## src/rtl/dmem_io_pkg.sv

```systemverilog
// dmem_io_pkg: shared types and constants for the data-memory / I/O arbiter.
package dmem_io_pkg;
  typedef enum logic [1:0] {IDLE, ISSUE, WAIT, DONE} state_t;
  localparam logic [31:0] IO_BASE = 32'hFFFF_F800;
  localparam logic [10:0] OFF_SW1 = 11'h000;
  localparam logic [10:0] OFF_SW2 = 11'h010;
  localparam logic [10:0] OFF_LED = 11'h020;
  localparam logic [10:0] OFF_SEG16 = 11'h030;
  localparam logic [10:0] OFF_SEG10 = 11'h040;
  localparam logic OWN_CPU = 1'b0;
  localparam logic OWN_LD = 1'b1;
endpackage

```

## src/rtl/io_addr_decode.sv

```systemverilog
// io_addr_decode: maps a byte address to I/O-region hit, device one-hot and unmapped flag.
// addr: byte address; is_io: in I/O window; sel: {seg10,seg16,led,sw2,sw1}; unmapped: in window, no device.
module io_addr_decode import dmem_io_pkg::*; #(
  parameter logic [31:0] IO_BASE = dmem_io_pkg::IO_BASE
) (
  input  logic [31:0] addr,
  output logic        is_io,
  output logic [4:0]  sel,
  output logic        unmapped
);
  assign is_io = addr[31:11] == IO_BASE[31:11];
  assign sel = is_io ? {addr[10:0] == OFF_SEG10, addr[10:0] == OFF_SEG16, addr[10:0] == OFF_LED,
                        addr[10:0] == OFF_SW2, addr[10:0] == OFF_SW1} : 5'b0;
  assign unmapped = is_io & ~|sel;
endmodule

```

## src/rtl/dmem_io_arbiter.sv

```systemverilog
// dmem_io_arbiter: round-robin sequencer sharing BRAM and memory-mapped I/O between CPU and loader.
// cpu_*: CPU load/store port with ack and stall; ld_*: loader write port with ack and error;
// mem_*: synchronous BRAM port; io_*/cs_*: I/O write strobe, data and chip selects.
module dmem_io_arbiter import dmem_io_pkg::*; #(
  parameter int          ADDR_W  = 14,
  parameter logic [31:0] IO_BASE = dmem_io_pkg::IO_BASE
) (
  input  logic              clk,
  input  logic              rst,
  input  logic              cpu_req,
  input  logic              cpu_we,
  input  logic              cpu_sext,
  input  logic [31:0]       cpu_addr,
  input  logic [31:0]       cpu_wdata,
  output logic              cpu_ack,
  output logic [31:0]       cpu_rdata,
  output logic              cpu_stall,
  input  logic              ld_req,
  input  logic [31:0]       ld_addr,
  input  logic [31:0]       ld_wdata,
  output logic              ld_ack,
  output logic              ld_err,
  output logic              mem_en,
  output logic              mem_we,
  output logic [ADDR_W-1:0] mem_addr,
  output logic [31:0]       mem_wdata,
  input  logic [31:0]       mem_rdata,
  output logic              io_we,
  output logic [31:0]       io_wdata,
  input  logic [7:0]        io_rdata,
  output logic              cs_sw1,
  output logic              cs_sw2,
  output logic              cs_led,
  output logic              cs_seg16,
  output logic              cs_seg10
);
  state_t state, state_nx;
  logic owner, last_grant, a_we, a_sext, grant_ld, is_io, unmapped, issue, io_live;
  logic [31:0] a_addr, a_wdata;
  logic [4:0] sel;
  io_addr_decode #(.IO_BASE(IO_BASE)) u_dec (.addr(a_addr), .is_io(is_io), .sel(sel), .unmapped(unmapped));
  // On a tie the loader wins only if the CPU was granted last.
  assign grant_ld = ld_req & (~cpu_req | last_grant == OWN_CPU);
  assign cpu_stall = cpu_req & ~cpu_ack;
  // Loader accesses to the I/O window are refused: no strobes, error on ack.
  assign io_live = is_io & owner == OWN_CPU;
  assign issue = state == ISSUE;
  always_comb begin
    state_nx = IDLE;
    case (state)
      IDLE:    state_nx = (cpu_req | ld_req) ? ISSUE : IDLE;
      ISSUE:   state_nx = a_we ? DONE : WAIT;
      WAIT:    state_nx = DONE;
      default: state_nx = IDLE;
    endcase
    mem_en = issue & ~is_io;
    mem_we = issue & ~is_io & a_we;
    mem_addr = issue ? a_addr[ADDR_W+1:2] : '0;
    mem_wdata = issue ? a_wdata : '0;
    io_we = issue & io_live & ~unmapped & a_we;
    io_wdata = issue ? a_wdata : '0;
    {cs_seg10, cs_seg16, cs_led, cs_sw2, cs_sw1} = ((issue | state == WAIT) & io_live) ? sel : 5'b0;
    cpu_ack = state == DONE & owner == OWN_CPU;
    ld_ack = state == DONE & owner == OWN_LD;
    ld_err = state == DONE & owner == OWN_LD & is_io;
  end
  always_ff @(posedge clk or posedge rst)
    if (rst) begin
      state <= IDLE;
      owner <= OWN_CPU;
      last_grant <= OWN_LD;
      a_we <= 1'b0;
      a_sext <= 1'b0;
      a_addr <= '0;
      a_wdata <= '0;
      cpu_rdata <= '0;
    end else begin
      state <= state_nx;
      if (state == IDLE && (cpu_req | ld_req)) begin
        owner <= grant_ld;
        last_grant <= grant_ld;
        a_addr <= grant_ld ? ld_addr : cpu_addr;
        a_wdata <= grant_ld ? ld_wdata : cpu_wdata;
        a_we <= grant_ld | cpu_we;
        a_sext <= ~grant_ld & cpu_sext;
      end
      if (state == WAIT)
        cpu_rdata <= ~is_io ? mem_rdata : unmapped ? '0 : {{24{io_rdata[7] & a_sext}}, io_rdata};
    end
endmodule

```

## config.mk

```make
export PLATFORM = asap7
export DESIGN_NAME = dmem_io_arbiter
export DESIGN_NICKNAME = d
export VERILOG_FILES = /design/src/rtl/dmem_io_pkg.sv /design/src/rtl/io_addr_decode.sv /design/src/rtl/dmem_io_arbiter.sv
export SDC_FILE = /design/constraint.sdc
export NUM_CORES = 1
export LEC_CHECK = 0
export BUFFER_PORTS_ARGS = -buffer_cell BUFx4_ASAP7_75t_R
export CORE_MARGIN = 3
export CORE_UTILIZATION = 44
export CORNER = BC
export CTS_BUF_LIST = BUFx4_ASAP7_75t_R BUFx8_ASAP7_75t_R
export DETAILED_ROUTE_END_ITERATION = 8
export PLACE_DENSITY_LB_ADDON = 0.15
export SYNTH_ARGS = -nofsm -noshare
export SYNTH_HDL_FRONTEND = slang
export SYNTH_SLANG_ARGS = --single-unit
```

## constraint.sdc

```tcl
# times in ps, capacitances in fF
create_clock -name clk -period 790 [get_ports clk]
set_input_delay 39.5 -clock clk [delete_from_list [all_inputs] [get_ports clk]]
set_output_delay 39.5 -clock clk [all_outputs]
set_load 1 [all_outputs]
```

==> run summary, run 1 <==
H-tree depth = 3
min Tclk post-route = 341.0 ps
CP Buf/Inv Count = 2
Post-Syn Area per Cell = 0.1380 sq um
worst slew pin tran = 239.2 ps
gr ovfl total = 0
fillers = 1067
slowest stage delay, CP = 63 ps
placed wire-length estimate = 2.209 mm
Crit. Startpoint = state[1]
Resized cells post-CTS = 0
row cnt = 50
Top delay family on crit path = simple AND/OR/NAND/NOR gates
Overall Power = 1.177 mW
critical path type = flop to output pin
per-cell routed wire length = 2.539 microns
asr flop ratio synth = 100.0%
Detailed Routing Iterations Pass 1 = 4
Die Area = 393.7 sq um
Fin Clk Skew = 3.677 ps
Critical Path End = cs_seg16
Hold/Removal Path Class = input port to flop
max-cap violation count = 0
CTS Hold Buffers Added = 0
layout net count = 1122
Area contributors post-synth = DFFASRHQNx1 46%, AOI21x1 9.0%, OA211x2 9.0%, NAND2x1 7.2%, BUFx2 6.0%
crit path DAT = 301 ps
Final Hold Violating Endpoints = 0
Port Buffer Count = 295
Static Leak = 60.57 nW
die height = 19.84 microns
Fin Setup TNS = 0 ps
area leader, netlist = DFFASRHQNx1
FF+latch area = 38.67 sq um
1st-iter DRT viols = 216
initial core utilization = 45.35%
routed vias/inst = 6.550
CP max stage cell = DFFASRHQNx1
RSZ-0062 raised after global routing = no
status = finished, final reports clean
drc violations = 0
Synth top area share = 45.87%
Post-CTS Setup Bufs = 0
Primary FF master, synth = DFFASRHQNx1
Hold Path Stages = 2
Peak Freq = 2933 MHz
Top-Level Pins = 296
Most common cell on crit path = NAND2x1
worst flop-to-flop path startpoint = state[1]
routed wire length = 2.674 mm
Max-slew headroom = 25.25%
pwr dens = 9959 mW/mm^2
CP Data Required Time = 751 ps
DR vias = 6897
reg2reg path depth = 5
# setup viols final = 0
number of global-route vias before repair = 6419
YS warnings = 1
cells after synthesis = 611
Clk Latency, worst-skew pair = 49 ps
Die Width = 19.84 microns
DRT antenna net count = 0
CTS max path bufs = 2
Worst Hold Launch = io_rdata[0]
Num CTS Buffers = 9
final period utilization = 43.16%
Tot GR Track Use = 7.998%
fin. max-slew vios = 0
R2R setup slack = 488 ps
cells along the critical path = INVx1 > NAND2x1 > NAND2x1 > AND5x1 > AND3x1 > BUFx4
clock sinks = 102
area grow syn2layout = 40.18%
CP Capture Type = output pin
Worst VDD drop = 2.838 mV
first-pass GRT wire length = 3.856 mm
post-synthesis sequential area ratio = 45.87%
Reg clk slew, reported paths = 23 ps
CTS tree = built
share of cells above drive strength 1 = 43.65%
startpoint types = flop
commonest cells in the netlist = 108 x INVx1, 102 x DFFASRHQNx1, 69 x BUFx2, 69 x NAND2x1
core area = 185.9 sq um
multi-input combinational cell area = 35.17 sq um
Crit Path Max Fanout = 34
most common cell in the netlist = INVx1
Root Buffer = BUFx4
Placer Congestion = 0.5469
synthesized flop and latch total = 102
FF-to-FF End = owner
synth unique cells = 25
Cell Area, Synth = 84.30 sq um
n_diodes = 0
largest net degree at the start of global routing = 73
Crit path depth = 6
[how the worst min path moves through the flow]
stage,end,slack (ps)
2_1_floorplan,a_addr[20],37
3_3_place_gp,a_addr[20],38
3_5_place_dp,a_addr[20],39
4_1_cts,cpu_rdata[0],6
5_1_grt,cpu_rdata[0],4
6_report,cpu_rdata[0],7
[state kept, by name, indices dropped and copies added, names as in the netlist]
register / flops
last_grant: 1
state: 2
a_we: 1
a_sext: 1
cpu_rdata: 32
a_addr: 32
a_wdata: 32
owner: 1
[metal layers]
| metal | track usage [%] | routed length [microns] | vias to the layer above |
|---|---|---|---|
| M4 | 6.386 | 455 | 219 |
| M5 | 7.375 | 437 | 0 |
| M2 | 14.08 | 778 | 3582 |
| M1 | - | - | 2571 |
| M3 | 12.65 | 1003 | 525 |
| M6 | 0 | 0 | 0 |
| M7 | 0 | 0 | - |
[placed cells by master, fill, tap and decap left out, types with 2 or more instances in the layout]
cell type / netlist / final
AND3x1: 9 / 9
AO21x1: 2 / 2
BUFx4: 0 / 307
INVx1: 108 / 107
OR3x1: 6 / 6
AND5x1: 3 / 3
AND4x1: 7 / 7
BUFx3: 0 / 4
AND2x2: 9 / 9
NAND2x1: 69 / 68
AOI21x1: 65 / 65
OR4x1: 4 / 4
OA211x2: 65 / 65
OAI21x1: 4 / 4
AO221x2: 20 / 20
AO221x1: 11 / 11
DFFASRHQNx1: 102 / 102
NOR2x1: 46 / 46
TIEHIx1: 1 / 102
BUFx8: 0 / 2
[final cells by class]
| class | instances | area share [%] |
|---|---|---|
| clock buffer | 14 | 1.333 |
| inverter | 108 | 4.010 |
| multi-input combinational | 326 | 29.76 |
| tap | 100 | 2.468 |
| tie | 102 | 3.775 |
| sequential | 102 | 32.72 |
| timing repair buffer | 299 | 25.77 |
| clock inverter | 2 | 0.1604 |
[logic make-up (layout without fill, tap and decap cells)]
| group | Yosys count | after routing | share of synthesized area, % |
|---|---|---|---|
| buf+inv | 182 | 423 | 12.44 |
| compound gates | 168 | 168 | 24.58 |
| simple gates | 158 | 158 | 17.07 |
| flops | 102 | 102 | 45.87 |
| other cells | 1 | 102 | 0.05189 |
[where the power goes]
part / internal [mW] / switching (mW)
Sequential: 0.345 / 0.0784
Combinational: 0.360 / 0.281
Clock: 0.0494 / 0.0632
[stage by stage]
step	hold WS (ps)	util [%]	std cells	area, sq um	worst slack [ps]
6_report	7.374	63.57	1053	118.2	449.0
3_5_place_dp	38.90	62.62	1037	116.4	491.5
4_1_cts	5.890	63.57	1053	118.2	435.6
3_3_place_gp	38.45	62.62	1037	116.4	493.9
2_1_floorplan	36.81	-	712	88.72	484.0
5_1_grt	4.285	63.57	1053	118.2	436.5
Note: power is estimated with default switching activity, not from simulation.
==> inputs of run 2 (changes only) <==
- clock period: 790 -> 330 ps (I/O delays scaled with it)
==> run 2 against run 1 <==
  * Hold slack lost 2.1 ps
  * Clock skew increased by 0.11 ps
  * Register-to-register slack lost 410 ps
  * Core utilization up 8.4 points
  * Non-clock buffer count grew 213
  * Critical path depth shrank 1
  * Die area is the same
  * Global-route usage increased by 0.54 points
  * Combinational power rose to 2.6 times the previous value
  * Critical endpoint is now mem_wdata[27]
  * Sequential power increased by 140%
  * First-iteration DRC count grew 20%
  * Sequential cell count did not move
==> run summary, run 2 (synthesis results as in run 1) <==
Root Buffer = BUFx4
fin. max-slew vios = 0
most frequent cells in the layout = 307 x BUFx4, 207 x BUFx2, 107 x INVx1, 102 x DFFASRHQNx1, 102 x TIEHIx1
Static Leak = 70.95 nW
Overall Power = 2.932 mW
Clk Latency, worst-skew pair = 49 ps
area grow syn2layout = 58.75%
wire length on M3 = 1.180 mm
Hold/Removal Path Class = input port to flop
largest net degree at the start of global routing = 80
die height = 19.84 microns
max-cap violation count = 0
min Tclk post-route = 303.0 ps
1st-iter DRT viols = 260
first-pass GRT wire length = 4.194 mm
Final Hold Violating Endpoints = 0
Reg clk slew, reported paths = 21 ps
Tot GR Track Use = 8.536%
Fin Clk Skew = 3.786 ps
Die Width = 19.84 microns
# setup viols final = 0
H-tree depth = 3
pwr dens = 21910 mW/mm^2
per-cell routed wire length = 2.255 microns
crit path DAT = 286 ps
DRT antenna net count = 0
clock sinks = 102
gr ovfl total = 0
M4 wire length = 444 microns
R2R setup slack = 76 ps
hold slack = 5.280 ps
Crit Path Max Fanout = 30
status = finished, final reports clean
wl on M2 = 824 microns
CP Capture Type = output pin
fillers = 934
Top-Level Pins = 296
layout net count = 1335
Post-CTS Setup Bufs = 0
Detailed Routing Iterations Pass 1 = 4
placed wire-length estimate = 2.231 mm
Max-slew headroom = 51.26%
Die Area = 393.7 sq um
FF+latch area = 38.67 sq um
n_diodes = 0
final period utilization = 91.81%
core area = 185.9 sq um
drc violations = 0
routed wire length = 2.855 mm
routed vias/inst = 6.141
startpoint types = flop
RSZ-0062 raised after global routing = no
multi-input combinational cell area = 35.17 sq um
Peak Freq = 3301 MHz
CTS max path bufs = 2
Placer Congestion = 0.5311
DR vias = 7774
Num CTS Buffers = 9
share of cells above drive strength 1 = 53.95%
Port Buffer Count = 295
row cnt = 50
CTS tree = built
critical path type = flop to output pin
initial core utilization = 45.35%
number of global-route vias before repair = 7535
worst slew pin tran = 156.0 ps
Fin Setup TNS = 0 ps
commonest non-fill, non-tap cell in the layout = BUFx4
Worst VDD drop = 6.980 mV
Top Registers = a_addr x32, a_wdata x32, cpu_rdata x32
CP Data Required Time = 314 ps
[run 2: cell types whose count changed in the layout (fill, tap and decap cells not counted)]
cell,previous run,this run
INVx2,1,2
BUFx8,2,1
BUFx2,0,207
BUFx3,4,7
INVx3,0,1
INVx4,1,0
BUFx6f,0,3
[run 2: timing repair]
action,CTS,global route
setup endpoints to repair,0,0
resized for setup,0,0
endpoints found under the hold margin,97,2
hold buffers,205,2
[run 2: worst max-delay path: stages, from the launching register on]
cell and delay (ps):
DFFASRHQNx1 54, INVx1 23, NAND2x2 41, BUFx3 46
NOR2x1 21, BUFx4 25
[run 2: worst paths after layout]
kind                       depth (start not counted)            end       start
setup / recovery                                   5  mem_wdata[27]    state[0]
setup reg to reg                                   5  cpu_rdata[18]  a_addr[15]
max in group asynchronous                          4     a_addr[26]         rst
hold reg to reg                                    1     a_addr[22]  a_addr[22]
min in group asynchronous                          3  cpu_rdata[28]         rst
hold / removal                                     4         a_sext    cpu_sext
[run 2: routing by layer]
metal / share of wire, % / vias up / GRT usage, %
M1: - / 2997 / -
M2: 29 / 4001 / 15.04
M3: 41 / 570 / 14.82
M4: 16 / 206 / 5.908
M5: 14 / 0 / 6.998
M6: 0 / 0 / 0
M7: 0 / - / 0
[run 2: per-stage QoR]
stage,cell area (sq um),util (%),cells,setup WS [ps]
final,133.8,71.99,1266,27.02
after global routing,133.8,71.99,1266,16.41
after CTS,133.7,71.91,1264,30.73
after detailed placement,117.1,63.00,1043,87.45
after global placement,117.1,63.00,1043,89.54
after floorplan,88.72,-,712,46.97
[run 2: layout make-up]
cell class	count	share of cell area, %
timing repair buffer	512	34.56
sequential	102	28.89
multi-input combinational	326	26.28
inverter	108	3.541
tie	102	3.334
tap	100	2.179
clock buffer	13	1.046
clock inverter	3	0.1743
[run 2: power breakdown]
part | internal, mW | switching, mW | total [mW]
clock network | 0.105 | 0.151 | 0.256
registers | 0.826 | 0.193 | 1.02
logic | 0.948 | 0.709 | 1.66
==> inputs of run 3 (changes only) <==
- BUFFER_PORTS_ARGS: -buffer_cell BUFx4_ASAP7_75t_R -> unset
- DONT_BUFFER_PORTS: unset -> 1
- clock period: 330 -> 360 ps (I/O delays scaled with it)
==> run 3 against run 2 <==
  * The flow now finishes with violations (hold timing)
  * Clock-buffer cell count down 3
  * Critical path type unchanged
  * Via count down 5.9%
  * Critical endpoint is now mem_wdata[26]
  * Die area unchanged
  * Register-to-register slack better by 11 ps
  * Critical path depth down 1
==> run summary, run 3 (synthesis results as in run 1) <==
slowest stage delay, CP = 55 ps
worst slew pin tran = 189.3 ps
CP max stage cell = DFFASRHQNx1
Max-slew headroom = 40.85%
CP Capture Type = output pin
final period utilization = 79.87%
Hold/Removal Path Class = input port to flop
min Tclk post-route = 287.5 ps
CTS tree = built
dpl cell area = 86.74 sq um
Placer Congestion = 0.5299
Die Area = 393.7 sq um
die height = 19.84 microns
clock sinks = 102
Fin Setup TNS = 0 ps
H-tree depth = 3
DR vias = 7314
failing checks = hold timing
Peak Freq = 3478 MHz
initial core utilization = 45.35%
Comb power frac = 53.8%
startpoint types = flop
status = finished with violations
Hold Path Stages = 2
Sw Pwr = 0.9662 mW
Reg clk slew, reported paths = 23 ps
sequential power share = 37.3%
Crit path depth = 4
DRT antenna net count = 0
number of global-route vias before repair = 6178
drc violations = 0
per-cell routed wire length = 2.466 microns
first-pass GRT wire length = 3.616 mm
n_diodes = 0
Num CTS Buffers = 9
Internal Power = 1.531 mW
Post-CTS Setup Bufs = 0
Worst Hold Launch = mem_rdata[4]
final instance area = 112.9 sq um
routed vias/inst = 6.637
Crit Path Max Fanout = 30
most frequent cells in the layout = 339 x BUFx2, 107 x INVx1, 102 x DFFASRHQNx1, 102 x TIEHIx1, 68 x NAND2x1
max-cap violation count = 0
share of cells above drive strength 1 = 46.41%
fin cells = 1102
Util after Layout = 60.75%
cells along the critical path = INVx1 > NAND2x2 > BUFx3 > NOR2x1
Detailed Routing Iterations Pass 1 = 4
placed wire-length estimate = 1.972 mm
Top delay family on crit path = buffers and inverters
Die Width = 19.84 microns
gr ovfl total = 0
sw frac = 38.69%
Worst VDD drop = 5.058 mV
hold slack = -15.70 ps
1st-iter DRT viols = 253
Top Registers = a_addr x32, a_wdata x32, cpu_rdata x32
FF-to-FF End = a_addr[28]
core area = 185.9 sq um
placed instance count = 747
Tot GR Track Use = 7.524%
# setup viols final = 0
critical path type = flop to output pin
Static Leak = 53.81 nW
Root Buffer = BUFx4
row cnt = 50
R2R setup slack = 87 ps
CTS max path bufs = 2
Fin Clk Skew = 4.217 ps
Port Buffer Count = 0
pwr dens = 22110 mW/mm^2
WHS Endpoint = cpu_rdata[4]
CP Buf/Inv Count = 2
CP Data Required Time = 342 ps
largest net degree at the start of global routing = 74
routed wire length = 2.718 mm
RSZ-0062 raised after global routing = no
layout net count = 1171
reg2reg path depth = 6
Final Hold Violating Endpoints = 27
fin. max-slew vios = 0
commonest non-fill, non-tap cell in the layout = BUFx2
Top-Level Pins = 296
crit path DAT = 270 ps
Clk Latency, worst-skew pair = 51 ps
Clk pwr share = 8.9%
area grow syn2layout = 33.95%
worst flop-to-flop path startpoint = state[1]
## run 3: changes by cell type in the layout (fill, tap and decap cells not counted)
| cell | delta |
|---|---|
| BUFx4 | -297 |
| BUFx2 | +132 |
| BUFx6f | -3 |
| BUFx3 | +2 |
| BUFx8 | -1 |
| INVx2 | +1 |
| INVx3 | +1 |
| INVx4 | +1 |
## run 3: timing repair
item | 4_1_cts | 5_1_grt
gates resized for setup | 0 | 0
hold buffers | 155 | 184
hold endpoints to repair | 133 | 108
## run 3: stage by stage
step	total power, mW	hold WS (ps)	setup slack, ps
floorplan	1.831	23.24	75.47
global placement	1.858	23.62	123.9
detailed placement	1.873	23.61	121.4
CTS	2.287	-21.57	73.83
global route	2.602	-19.52	60.53
finish	2.497	-15.70	72.48
## run 3: cell type report
class	instances	area, sq um
inverters	108	4.739
repair buffers	348	25.50
multi-input cells	326	35.17
tie cells	102	4.461
clock buffers	10	1.021
fillers	969	72.97
flip-flops and latches	102	38.67
clock inverters	6	0.4520
well taps	100	2.916
## run 3: routing by layer
metal	wire (microns)	vias up	share of wire (%)	global-route usage, %
M5	310	0	11	5.733
M4	469	200	17	5.868
M2	746	3803	27	13.00
M3	1192	642	44	13.10
M1	-	2669	-	-
M6	0	0	0	0
M7	0	-	0	0
## run 3: how the worst max path moves through the flow
stage | to | slack (ps) | startpoint
after global placement | cpu_rdata[25] | 124 | a_addr[15]
after floorplan | last_grant | 75 | rst
final | mem_wdata[26] | 72 | state[0]
after global routing | mem_wdata[26] | 61 | state[0]
after detailed placement | cpu_rdata[15] | 121 | a_addr[15]
after CTS | io_wdata[17] | 74 | state[0]
## run 3: power groups by stage
stage          Sequential (mW)  Combinational [mW]  Clock [mW]
2_1_floorplan            0.921               0.910           0
3_3_place_gp             0.943               0.915           0
3_5_place_dp             0.947               0.927           0
4_1_cts                  0.932                1.13       0.225
5_1_grt                  0.945                1.42       0.238
6_report                 0.932                1.34       0.221
